## config.mk

```make
export PLATFORM = ihp-sg13g2
export DESIGN_NAME = hash160_seq_ctrl
export DESIGN_NICKNAME = d
export VERILOG_FILES = /design/src/rtl/hash160_pkg.sv /design/src/rtl/hash160_out_ser.sv /design/src/rtl/hash160_seq_ctrl.sv
export SDC_FILE = /design/constraint.sdc
export NUM_CORES = 2
export LEC_CHECK = 0
export ABC_AREA = 1
export BUFFER_PORTS_ARGS = -buffer_cell sg13g2_buf_4
export CAP_MARGIN = 20
export CORE_AREA = 22 22 485 488
export DETAILED_ROUTE_END_ITERATION = 10
export DIE_AREA = 0 0 507 510
export GPL_TIMING_DRIVEN = 0
export SLEW_MARGIN = 20
export SYNTH_ARGS = -nofsm -noshare
export SYNTH_HDL_FRONTEND = slang
export SYNTH_SLANG_ARGS = --single-unit
```

## constraint.sdc

```tcl
create_clock -name clk -period 1.85 [get_ports clk]
set_input_delay 0.37 -clock clk [delete_from_list [all_inputs] [get_ports clk]]
set_output_delay 0.37 -clock clk [all_outputs]
set_load 0.01 [all_outputs]
```

## src/rtl/hash160_pkg.sv

```systemverilog
// rtl/hash160_pkg.sv - Shared types, sizes and RIPEMD-160 pad helper for the Hash160 sequencer
package hash160_pkg;

   typedef enum logic [2:0] {
      ST_IDLE    = 3'd0,
      ST_LOAD    = 3'd1,
      ST_SHA_RUN = 3'd2,
      ST_RMD_RUN = 3'd3,
      ST_OUT     = 3'd4
   } state_t;

   localparam int BLOCK_BYTES = 64;
   localparam int BLOCK_W     = BLOCK_BYTES * 8;
   localparam int SHA_DIG_W   = 256;
   localparam int RMD_DIG_W   = 160;

   // Tail of the RIPEMD-160 block: 0x80 marker, zero fill, then the 64-bit
   // message length (256 bits) little-endian in bytes 56..63.
   localparam logic [BLOCK_W-SHA_DIG_W-1:0] RMD_PAD = {8'h80, 184'h0, 8'h00, 8'h01, 48'h0};

   // The 32-byte SHA digest is the whole RIPEMD message, so the block is
   // always the digest followed by the fixed pad.
   function automatic logic [BLOCK_W-1:0] build_rmd_block(input logic [SHA_DIG_W-1:0] digest);
      return {digest, RMD_PAD};
   endfunction

endpackage

```

## src/rtl/hash160_out_ser.sv

```systemverilog
// rtl/hash160_out_ser.sv - Loads the 160-bit result and shifts it out MSB word first
module hash160_out_ser
   import hash160_pkg::*;
#(
   parameter int OUT_W = 16
) (
   input  logic                 clk,
   input  logic                 rst,
   input  logic                 load,
   input  logic [RMD_DIG_W-1:0] data,
   output logic [OUT_W-1:0]     tdata,
   output logic                 tvalid,
   output logic                 tlast
);

   localparam int NUM_WORDS = RMD_DIG_W / OUT_W;
   localparam int CNT_W     = (NUM_WORDS > 1) ? $clog2(NUM_WORDS) : 1;
   localparam logic [CNT_W-1:0] LAST_IDX = CNT_W'(NUM_WORDS - 1);

   logic [RMD_DIG_W-1:0] shreg;
   logic [CNT_W-1:0]     word_cnt;

   // Shift register and word counter; the register is cleared after the last
   // word so tdata reads 0 whenever nothing is being presented.
   always_ff @(posedge clk) begin
      if (rst) begin
         shreg    <= '0;
         word_cnt <= '0;
         tvalid   <= 1'b0;
      end else if (load) begin
         shreg    <= data;
         word_cnt <= '0;
         tvalid   <= 1'b1;
      end else if (tvalid) begin
         if (word_cnt == LAST_IDX) begin
            shreg    <= '0;
            word_cnt <= '0;
            tvalid   <= 1'b0;
         end else begin
            shreg    <= shreg << OUT_W;
            word_cnt <= word_cnt + 1'b1;
         end
      end
   end

   assign tdata = shreg[RMD_DIG_W-1 -: OUT_W];
   assign tlast = tvalid && (word_cnt == LAST_IDX);

endmodule

```

## src/rtl/hash160_seq_ctrl.sv

```systemverilog
// rtl/hash160_seq_ctrl.sv - Hash160 sequencer: byte packer, SHA-256 then RIPEMD-160 launch, result streaming; watchdog under HASH160_TIMEOUT_EN
module hash160_seq_ctrl
   import hash160_pkg::*;
#(
   parameter int OUT_W          = 16,
   parameter int TIMEOUT_CYCLES = 1024
) (
   input  logic                 clk,
   input  logic                 rst,
   input  logic                 i_valid,
   input  logic [7:0]           i_text,
   output logic                 o_busy,
   output logic [OUT_W-1:0]     o_answer,
   output logic                 o_valid,
   output logic                 o_err,
   output logic                 sha_start,
   output logic [BLOCK_W-1:0]   sha_block,
   input  logic                 sha_done,
   input  logic [SHA_DIG_W-1:0] sha_digest,
   output logic                 rmd_start,
   output logic [BLOCK_W-1:0]   rmd_block,
   input  logic                 rmd_done,
   input  logic [RMD_DIG_W-1:0] rmd_digest
);

   if ((RMD_DIG_W % OUT_W) != 0) begin : g_bad_out_w
      $error("OUT_W must divide the 160-bit result");
   end
   if ((TIMEOUT_CYCLES < 2) || (TIMEOUT_CYCLES > 65535)) begin : g_bad_timeout
      $error("TIMEOUT_CYCLES must fit the 16-bit watchdog");
   end

   state_t     state;
   state_t     next_state;
   logic [5:0] byte_cnt;
   logic [5:0] load_slot;
   logic       accept;
   logic       run_first;
   logic       run_entry;
   logic       in_run;
   logic       sha_take;
   logic       rmd_take;
   logic       wd_expire;
   logic       ser_last;

   // Done pulses count only in their own RUN state and never in the launch
   // cycle, so a stale pulse overlapping the start is not mistaken for completion.
   assign in_run    = (state == ST_SHA_RUN) || (state == ST_RMD_RUN);
   assign sha_take  = (state == ST_SHA_RUN) && !run_first && sha_done;
   assign rmd_take  = (state == ST_RMD_RUN) && !run_first && rmd_done;
   assign accept    = ((state == ST_IDLE) || (state == ST_LOAD)) && i_valid;
   assign load_slot = (state == ST_IDLE) ? 6'd0 : byte_cnt;
   assign run_entry = (next_state != state) &&
                      ((next_state == ST_SHA_RUN) || (next_state == ST_RMD_RUN));

`ifdef HASH160_TIMEOUT_EN
   localparam logic [15:0] WD_LAST = 16'(TIMEOUT_CYCLES - 1);

   logic [15:0] wd_cnt;

   // A done arriving in the expiry cycle takes priority over the timeout.
   assign wd_expire = in_run && (wd_cnt == WD_LAST) && !sha_take && !rmd_take;

   // Watchdog: zero in each launch cycle, counts every cycle of a RUN state.
   always_ff @(posedge clk) begin
      if (rst) begin
         wd_cnt <= '0;
      end else if (run_entry) begin
         wd_cnt <= '0;
      end else if (in_run) begin
         wd_cnt <= wd_cnt + 16'd1;
      end
   end

   // Abort pulse lands in the first IDLE cycle after the expiry.
   always_ff @(posedge clk) begin
      if (rst) begin
         o_err <= 1'b0;
      end else begin
         o_err <= wd_expire;
      end
   end
`else
   assign wd_expire = 1'b0;
   assign o_err     = 1'b0;
`endif

   // State register.
   always_ff @(posedge clk) begin
      if (rst) begin
         state <= ST_IDLE;
      end else begin
         state <= next_state;
      end
   end

   // Next-state logic.
   always_comb begin
      next_state = state;
      case (state)
         ST_IDLE: begin
            if (i_valid) next_state = ST_LOAD;
         end
         ST_LOAD: begin
            if (i_valid && (byte_cnt == 6'(BLOCK_BYTES - 1))) next_state = ST_SHA_RUN;
         end
         ST_SHA_RUN: begin
            if (sha_take)       next_state = ST_RMD_RUN;
            else if (wd_expire) next_state = ST_IDLE;
         end
         ST_RMD_RUN: begin
            if (rmd_take)       next_state = ST_OUT;
            else if (wd_expire) next_state = ST_IDLE;
         end
         ST_OUT: begin
            if (ser_last) next_state = ST_IDLE;
         end
         default: next_state = ST_IDLE;
      endcase
   end

   // Outputs decoded from state; start pulses are the first cycle of each RUN.
   always_comb begin
      o_busy    = 1'b1;
      sha_start = 1'b0;
      rmd_start = 1'b0;
      case (state)
         ST_IDLE, ST_LOAD: o_busy    = 1'b0;
         ST_SHA_RUN:       sha_start = run_first;
         ST_RMD_RUN:       rmd_start = run_first;
         default:          o_busy    = 1'b1;
      endcase
   end

   // Block registers and byte counter. The counter wraps to 0 on byte 63, so
   // every return to IDLE sees it at 0; blocks hold from launch to done
   // because bytes are only accepted in IDLE/LOAD.
   always_ff @(posedge clk) begin
      if (rst) begin
         byte_cnt  <= '0;
         run_first <= 1'b0;
         sha_block <= '0;
         rmd_block <= '0;
      end else begin
         run_first <= run_entry;
         if (accept) begin
            for (int i = 0; i < BLOCK_BYTES; i++) begin
               if (load_slot == 6'(i)) sha_block[BLOCK_W-1-8*i -: 8] <= i_text;
            end
            byte_cnt <= load_slot + 6'd1;
         end
         if (sha_take) begin
            rmd_block <= build_rmd_block(sha_digest);
         end
      end
   end

   hash160_out_ser #(
      .OUT_W (OUT_W)
   ) u_out_ser (
      .clk    (clk),
      .rst    (rst),
      .load   (rmd_take),
      .data   (rmd_digest),
      .tdata  (o_answer),
      .tvalid (o_valid),
      .tlast  (ser_last)
   );

endmodule
```

# ---- Word level (Yosys, flattened, before mapping)
# Cells that the tools add are included.
dict set report classes {
  add_sub_neg 2
  n_eq_ne 72
  mux 17
  n_reduce_logical 80
}
# cell n
set op_table {}
lappend op_table {{$mux 160} 3}
lappend op_table {{$eq 6x6->1 const B} 33}
lappend op_table {{$reduce_and 2->1} 64}
lappend op_table {{$eq 6x5->1 const B} 16}
lappend op_table {{$eq 6x4->1 const B} 8}
lappend op_table {{$eq 6x3->1 const B} 4}
lappend op_table {{$mux 3} 5}
lappend op_table {{$pmux 3 s5} 1}
lappend op_table {{$eq 3x2->1 const B} 4}
lappend op_table {{$eq 6x2->1 const B} 2}
lappend op_table {{$logic_and 1x1->1} 8}
lappend op_table {{$add 6x1->6 const B} 1}
lappend op_table {{$eq 6x1->1 const B} 1}
lappend op_table {{$logic_not 6->1} 1}
lappend op_table {{$mux 1} 6}
lappend op_table {{$mux 6} 1}
lappend op_table {{$add 4x1->4 const B} 1}
lappend op_table {{$eq 4x4->1 const B} 1}
lappend op_table {{$mux 4} 1}
lappend op_table {{$reduce_or 2->1} 2}
lappend op_table {{$eq 3x1->1 const B} 1}
lappend op_table {{$eq 3x3->1 const B} 1}
lappend op_table {{$logic_not 3->1} 1}
lappend op_table {{$ne 3x3->1} 1}
lappend op_table {{3 further kinds} 4}
dict set report word_totals {
  ff_bits 945
  input_bits 429
  output_inout_bits 1045
  wordCells 242
}

# ---- Depth between registers and ports, before layout
dict set report depth {
  depth_word 8
  depth_mapped 14
  ltp_nobuf 9
}

# ---- Modules after synthesis
# A second synthesis with hierarchy kept.
dict set report hier_totals {
  hier_cells 5026
  area_unflattened_um2 82467.5
}
# mod n_inst cells_each area_each_um2 seq_area_each_um2
set modules_own_cells {}
lappend modules_own_cells {hash160_seq_ctrl 1 4117 67149.1 38162.3}
lappend modules_own_cells {hash160_out_ser 1 909 15318.4 8083.2}

# ---- Worst setup path before layout
# No wires, ideal clock.
dict set report synth_timing {
  kind {input to register}
  startpoint {in i_valid}
  endpoint {reg sha_block[384]}
  setup_ns 0.128
  arrival_ns 1.183
  required_ns 1.722
  slack_ns 0.538
  cell_stages 11
  cell_sequence {nand2_2 buf_8 inv_8 buf_8 nand3_1 buf_8 buf_16 nor2_2 buf_8 nand2_2 a21oi_2}
}
dict set report synth_between {
  elab_chain_cells 2
}
# item line_no
set synth_lines {}
lappend synth_lines {{start: declaration} hash160_seq_ctrl.sv:10} ;# input logic i_valid,
lappend synth_lines {{$logic_and 1x1->1} hash160_seq_ctrl.sv:51} ;# assign accept = ((state == ST_IDLE) || (state == ST_LOAD)) && i_valid;
lappend synth_lines {{$reduce_and 2->1 (no source line)} -}
lappend synth_lines {{end signal: indexed assignment} hash160_seq_ctrl.sv:148} ;# if (load_slot == 6'(i)) sha_block[BLOCK_W-1-8*i -: 8] <= i_text;
lappend synth_lines {{end: declaration} hash160_seq_ctrl.sv:17} ;# output logic [BLOCK_W-1:0] sha_block,
# No other way between the ends.
# A chain may end at the register's enable or synchronous reset.

==> results.sh <==
export IMPL_crit_family="buffers and inverters"
export IMPL_pin_count=1474
export IMPL_syn_area_um2=84000
export IMPL_grt_antenna_before_repair=3
export IMPL_synth_common_cells="nor2_1, dfrbpq_1, buf_1"
export IMPL_clkLatencyLatePin_ps=410
export IMPL_wl_per_cell_um=37.8
export IMPL_drv_fanout=1
export IMPL_cts_tree="built"
export IMPL_grt_util_metal4_pct=0.589
export IMPL_path_clk_slew_ps=20
export IMPL_period_needed_ps=1840
export IMPL_syn_instance_count=5166
export IMPL_yosysTopAreaCellShare_pct=55.0
export IMPL_synthMostInstantiatedCell="nor2_1"
export IMPL_syn2layout_area_growth_pct=44.4
export IMPL_drv_slew=0
export IMPL_cts_root_buf="buf_16"
export IMPL_p_per_area_nw_per_um2=418
export IMPL_crit_top_cell="buf_1"
export IMPL_grt_use_metal3_pct=24.8
export IMPL_top_usage_layer="Metal2"
export IMPL_die_h_um=510
export IMPL_drt_iter0_markers=2729
export IMPL_fmax_mhz=544
export IMPL_cp_cell_sequence="buf_1, inv_1, buf_4, buf_1, buf_2, buf_2, buf_1, buf_1, o21ai_1, a21oi_1"
export IMPL_reg2reg_from="state[1]"
export IMPL_worstPathRequired_ps=2130
export IMPL_critPathArrivalTime_ps=2120
export IMPL_port_buffers=1209
export IMPL_avgViaCountPerCell=5.42
export IMPL_path_buf_inv=8
export IMPL_ys_types=33
export IMPL_cp_start_kind="input port"
export IMPL_clock_sinks=944
export IMPL_min_from="rmd_digest[158]"
export IMPL_synth_warnings=1
export IMPL_dp_cells=7954
export IMPL_slowest_stage="buf_1"
export IMPL_grt_use_metal2_pct=34.7
export IMPL_endpoint_kind="flop"
export IMPL_ys_seq_area_share_pct=55.0
export IMPL_critPathKind="in2reg"
export IMPL_h_tree_depth=5
export IMPL_finalCritPeriodShare_pct=99.3
export IMPL_clk_path_buf_depth=4
export IMPL_ant_nets=0
export IMPL_floorplan_initialDensity_pct=39.1
export IMPL_grt_max_degree=17
export IMPL_hpwlAfterDp_um=262000
export IMPL_synth_area_leaders="dfrbpq_1, nor2_1, a21oi_1, o21ai_1, nand3_1"
export IMPL_grt_pass1_wl_um=410000
export IMPL_diodes=0
export IMPL_synthFlopType="dfrbpq_1"
export IMPL_hold_viol=0
export IMPL_maxCapViolations=0
export IMPL_place_congestion=0.706
export IMPL_crit_path_max_fanout=8
export IMPL_clock_skew_ps=11.3
export IMPL_critPathMaxStageDelay_ps=230
export IMPL_nFillCells=11700
export IMPL_setup_tns_ps=0
export IMPL_die_w_um=507
export IMPL_grt_use_total_pct=14.8
export IMPL_syn_mean_instance_area_um2=16.3
export IMPL_final_util_pct=56.4
export IMPL_overflow=0
export IMPL_fin_nets=8558
export IMPL_layout_drive_gt1_share_pct=25.3
export IMPL_drt_wl_total_um=308000
export IMPL_synth_top_area_cell="dfrbpq_1"
export IMPL_tap_cells=0
export IMPL_core_um2=215000
export IMPL_synth_seq_cells=944
export IMPL_violations="max-fanout violations"
export IMPL_status="complete, but fails checks"
export IMPL_die_area_um2=259000
export IMPL_dr_pass1_iters=5
export IMPL_ctsHoldBuffers=0
export IMPL_worst_pin_slew_ps=421
export IMPL_grt_pass1_vias=43600
export IMPL_drc=0
export IMPL_std_cell_rows=123
export IMPL_final_cells=8137
export IMPL_vdd_ir_drop_max_mv=10.1
export IMPL_total_leakage_power_nw=6770
export IMPL_min_delay_path_class="in2reg"
export IMPL_critPathLaunch="rst"
export IMPL_numCtsBuffers=167
export IMPL_slew_limit_headroom_pct=83.2
export IMPL_vias=44100
export IMPL_setup_viol=0
[layout by cell type, fill, tap and decap left out, drive strengths merged]
cell    count
buf      2492
nor2     1171
tiehi     944
dfrbpq    944
nand2     455
a21oi     437
o21ai     414
nand3     353
inv       327
nor3      299
tielo     255
a22oi      16
nor2b      16
and2        7
and3        2
xnor2       2
nand3b      1
nor4        1
nand4       1
[registers in the layout, summed over array words and instances, names as in the netlist]
name,cells
byte_cnt,6
rmd_block,257
run_first,1
sha_block,512
state,3
u_out_ser.shreg,160
u_out_ser.tvalid,1
u_out_ser.word_cnt,4
[power by group]
part	switching (mW)	internal, mW
Combinational	1.39	0.858
Sequential	0.0156	27.7
Clock	6.89	13.9
[repair_timing]
| action | in CTS | in global routing |
|---|---|---|
| pin swaps | 3 | 4 |
| gates resized for setup | 41 | 34 |
| setup endpoints to repair | 390 | 280 |
| setup buffers | 2 | 4 |
[routing by layer]
metal	vias to the layer above	routed length (um)
Metal5	-	356
Metal4	34	13100
Metal3	1376	143000
Metal2	20700	152000
Metal1	21900	-
[final cells by class]
cell class	count	area [um^2]	area share (%)
Buffer	718	8320	6.85
Tie cell	1199	8700	7.17
Timing Repair Buffer	1597	20600	16.9
Clock buffer	177	8030	6.62
Multi-Input combinational cell	3175	27200	22.4
Sequential cell	944	46200	38.1
Inverter	327	2300	1.89
[worst paths after layout]
check	to	slack, ps	cells past startpoint
max reg2reg	sha_block[481]	80	17
min	u_out_ser.shreg[158]	140	3
min reg2reg	rmd_block[257]	290	2
max	rmd_block[485]	10	10
[per-stage QoR]
stage | hold WS [ps] | setup WS (ps) | area (um^2) | power (mW)
floorplan | 290 | 538 | 92700 | 29.0
global placement | 278 | -165 | 110000 | 29.9
detailed placement | 281 | -860 | 113000 | 30.1
CTS | 13.1 | -34.4 | 121000 | 50.7
global route | 9.48 | -4.07 | 121000 | 51.8
finish | 141 | 12.6 | 121000 | 50.8
[cell families (layout without fill, tap and decap cells)]
family,count (synthesis),in the layout,synth area share (%)
AO/OA/AOI/OAI,867,867,9.46
XOR/XNOR,2,2,0.0345
buffers and inverters,1045,2819,12.6
flip-flops,944,944,55.0
other,2,1199,0.0173
AND/OR/NAND/NOR,2306,2306,22.9
[worst reg2reg max path, delay by kind of cell (launching register included)]
kind	cells	stage delay [ps]
buffers and inverters	11	980
flip-flops	1	190
AND/OR/NAND/NOR	6	500
Power figures use the tool's default switching activity.
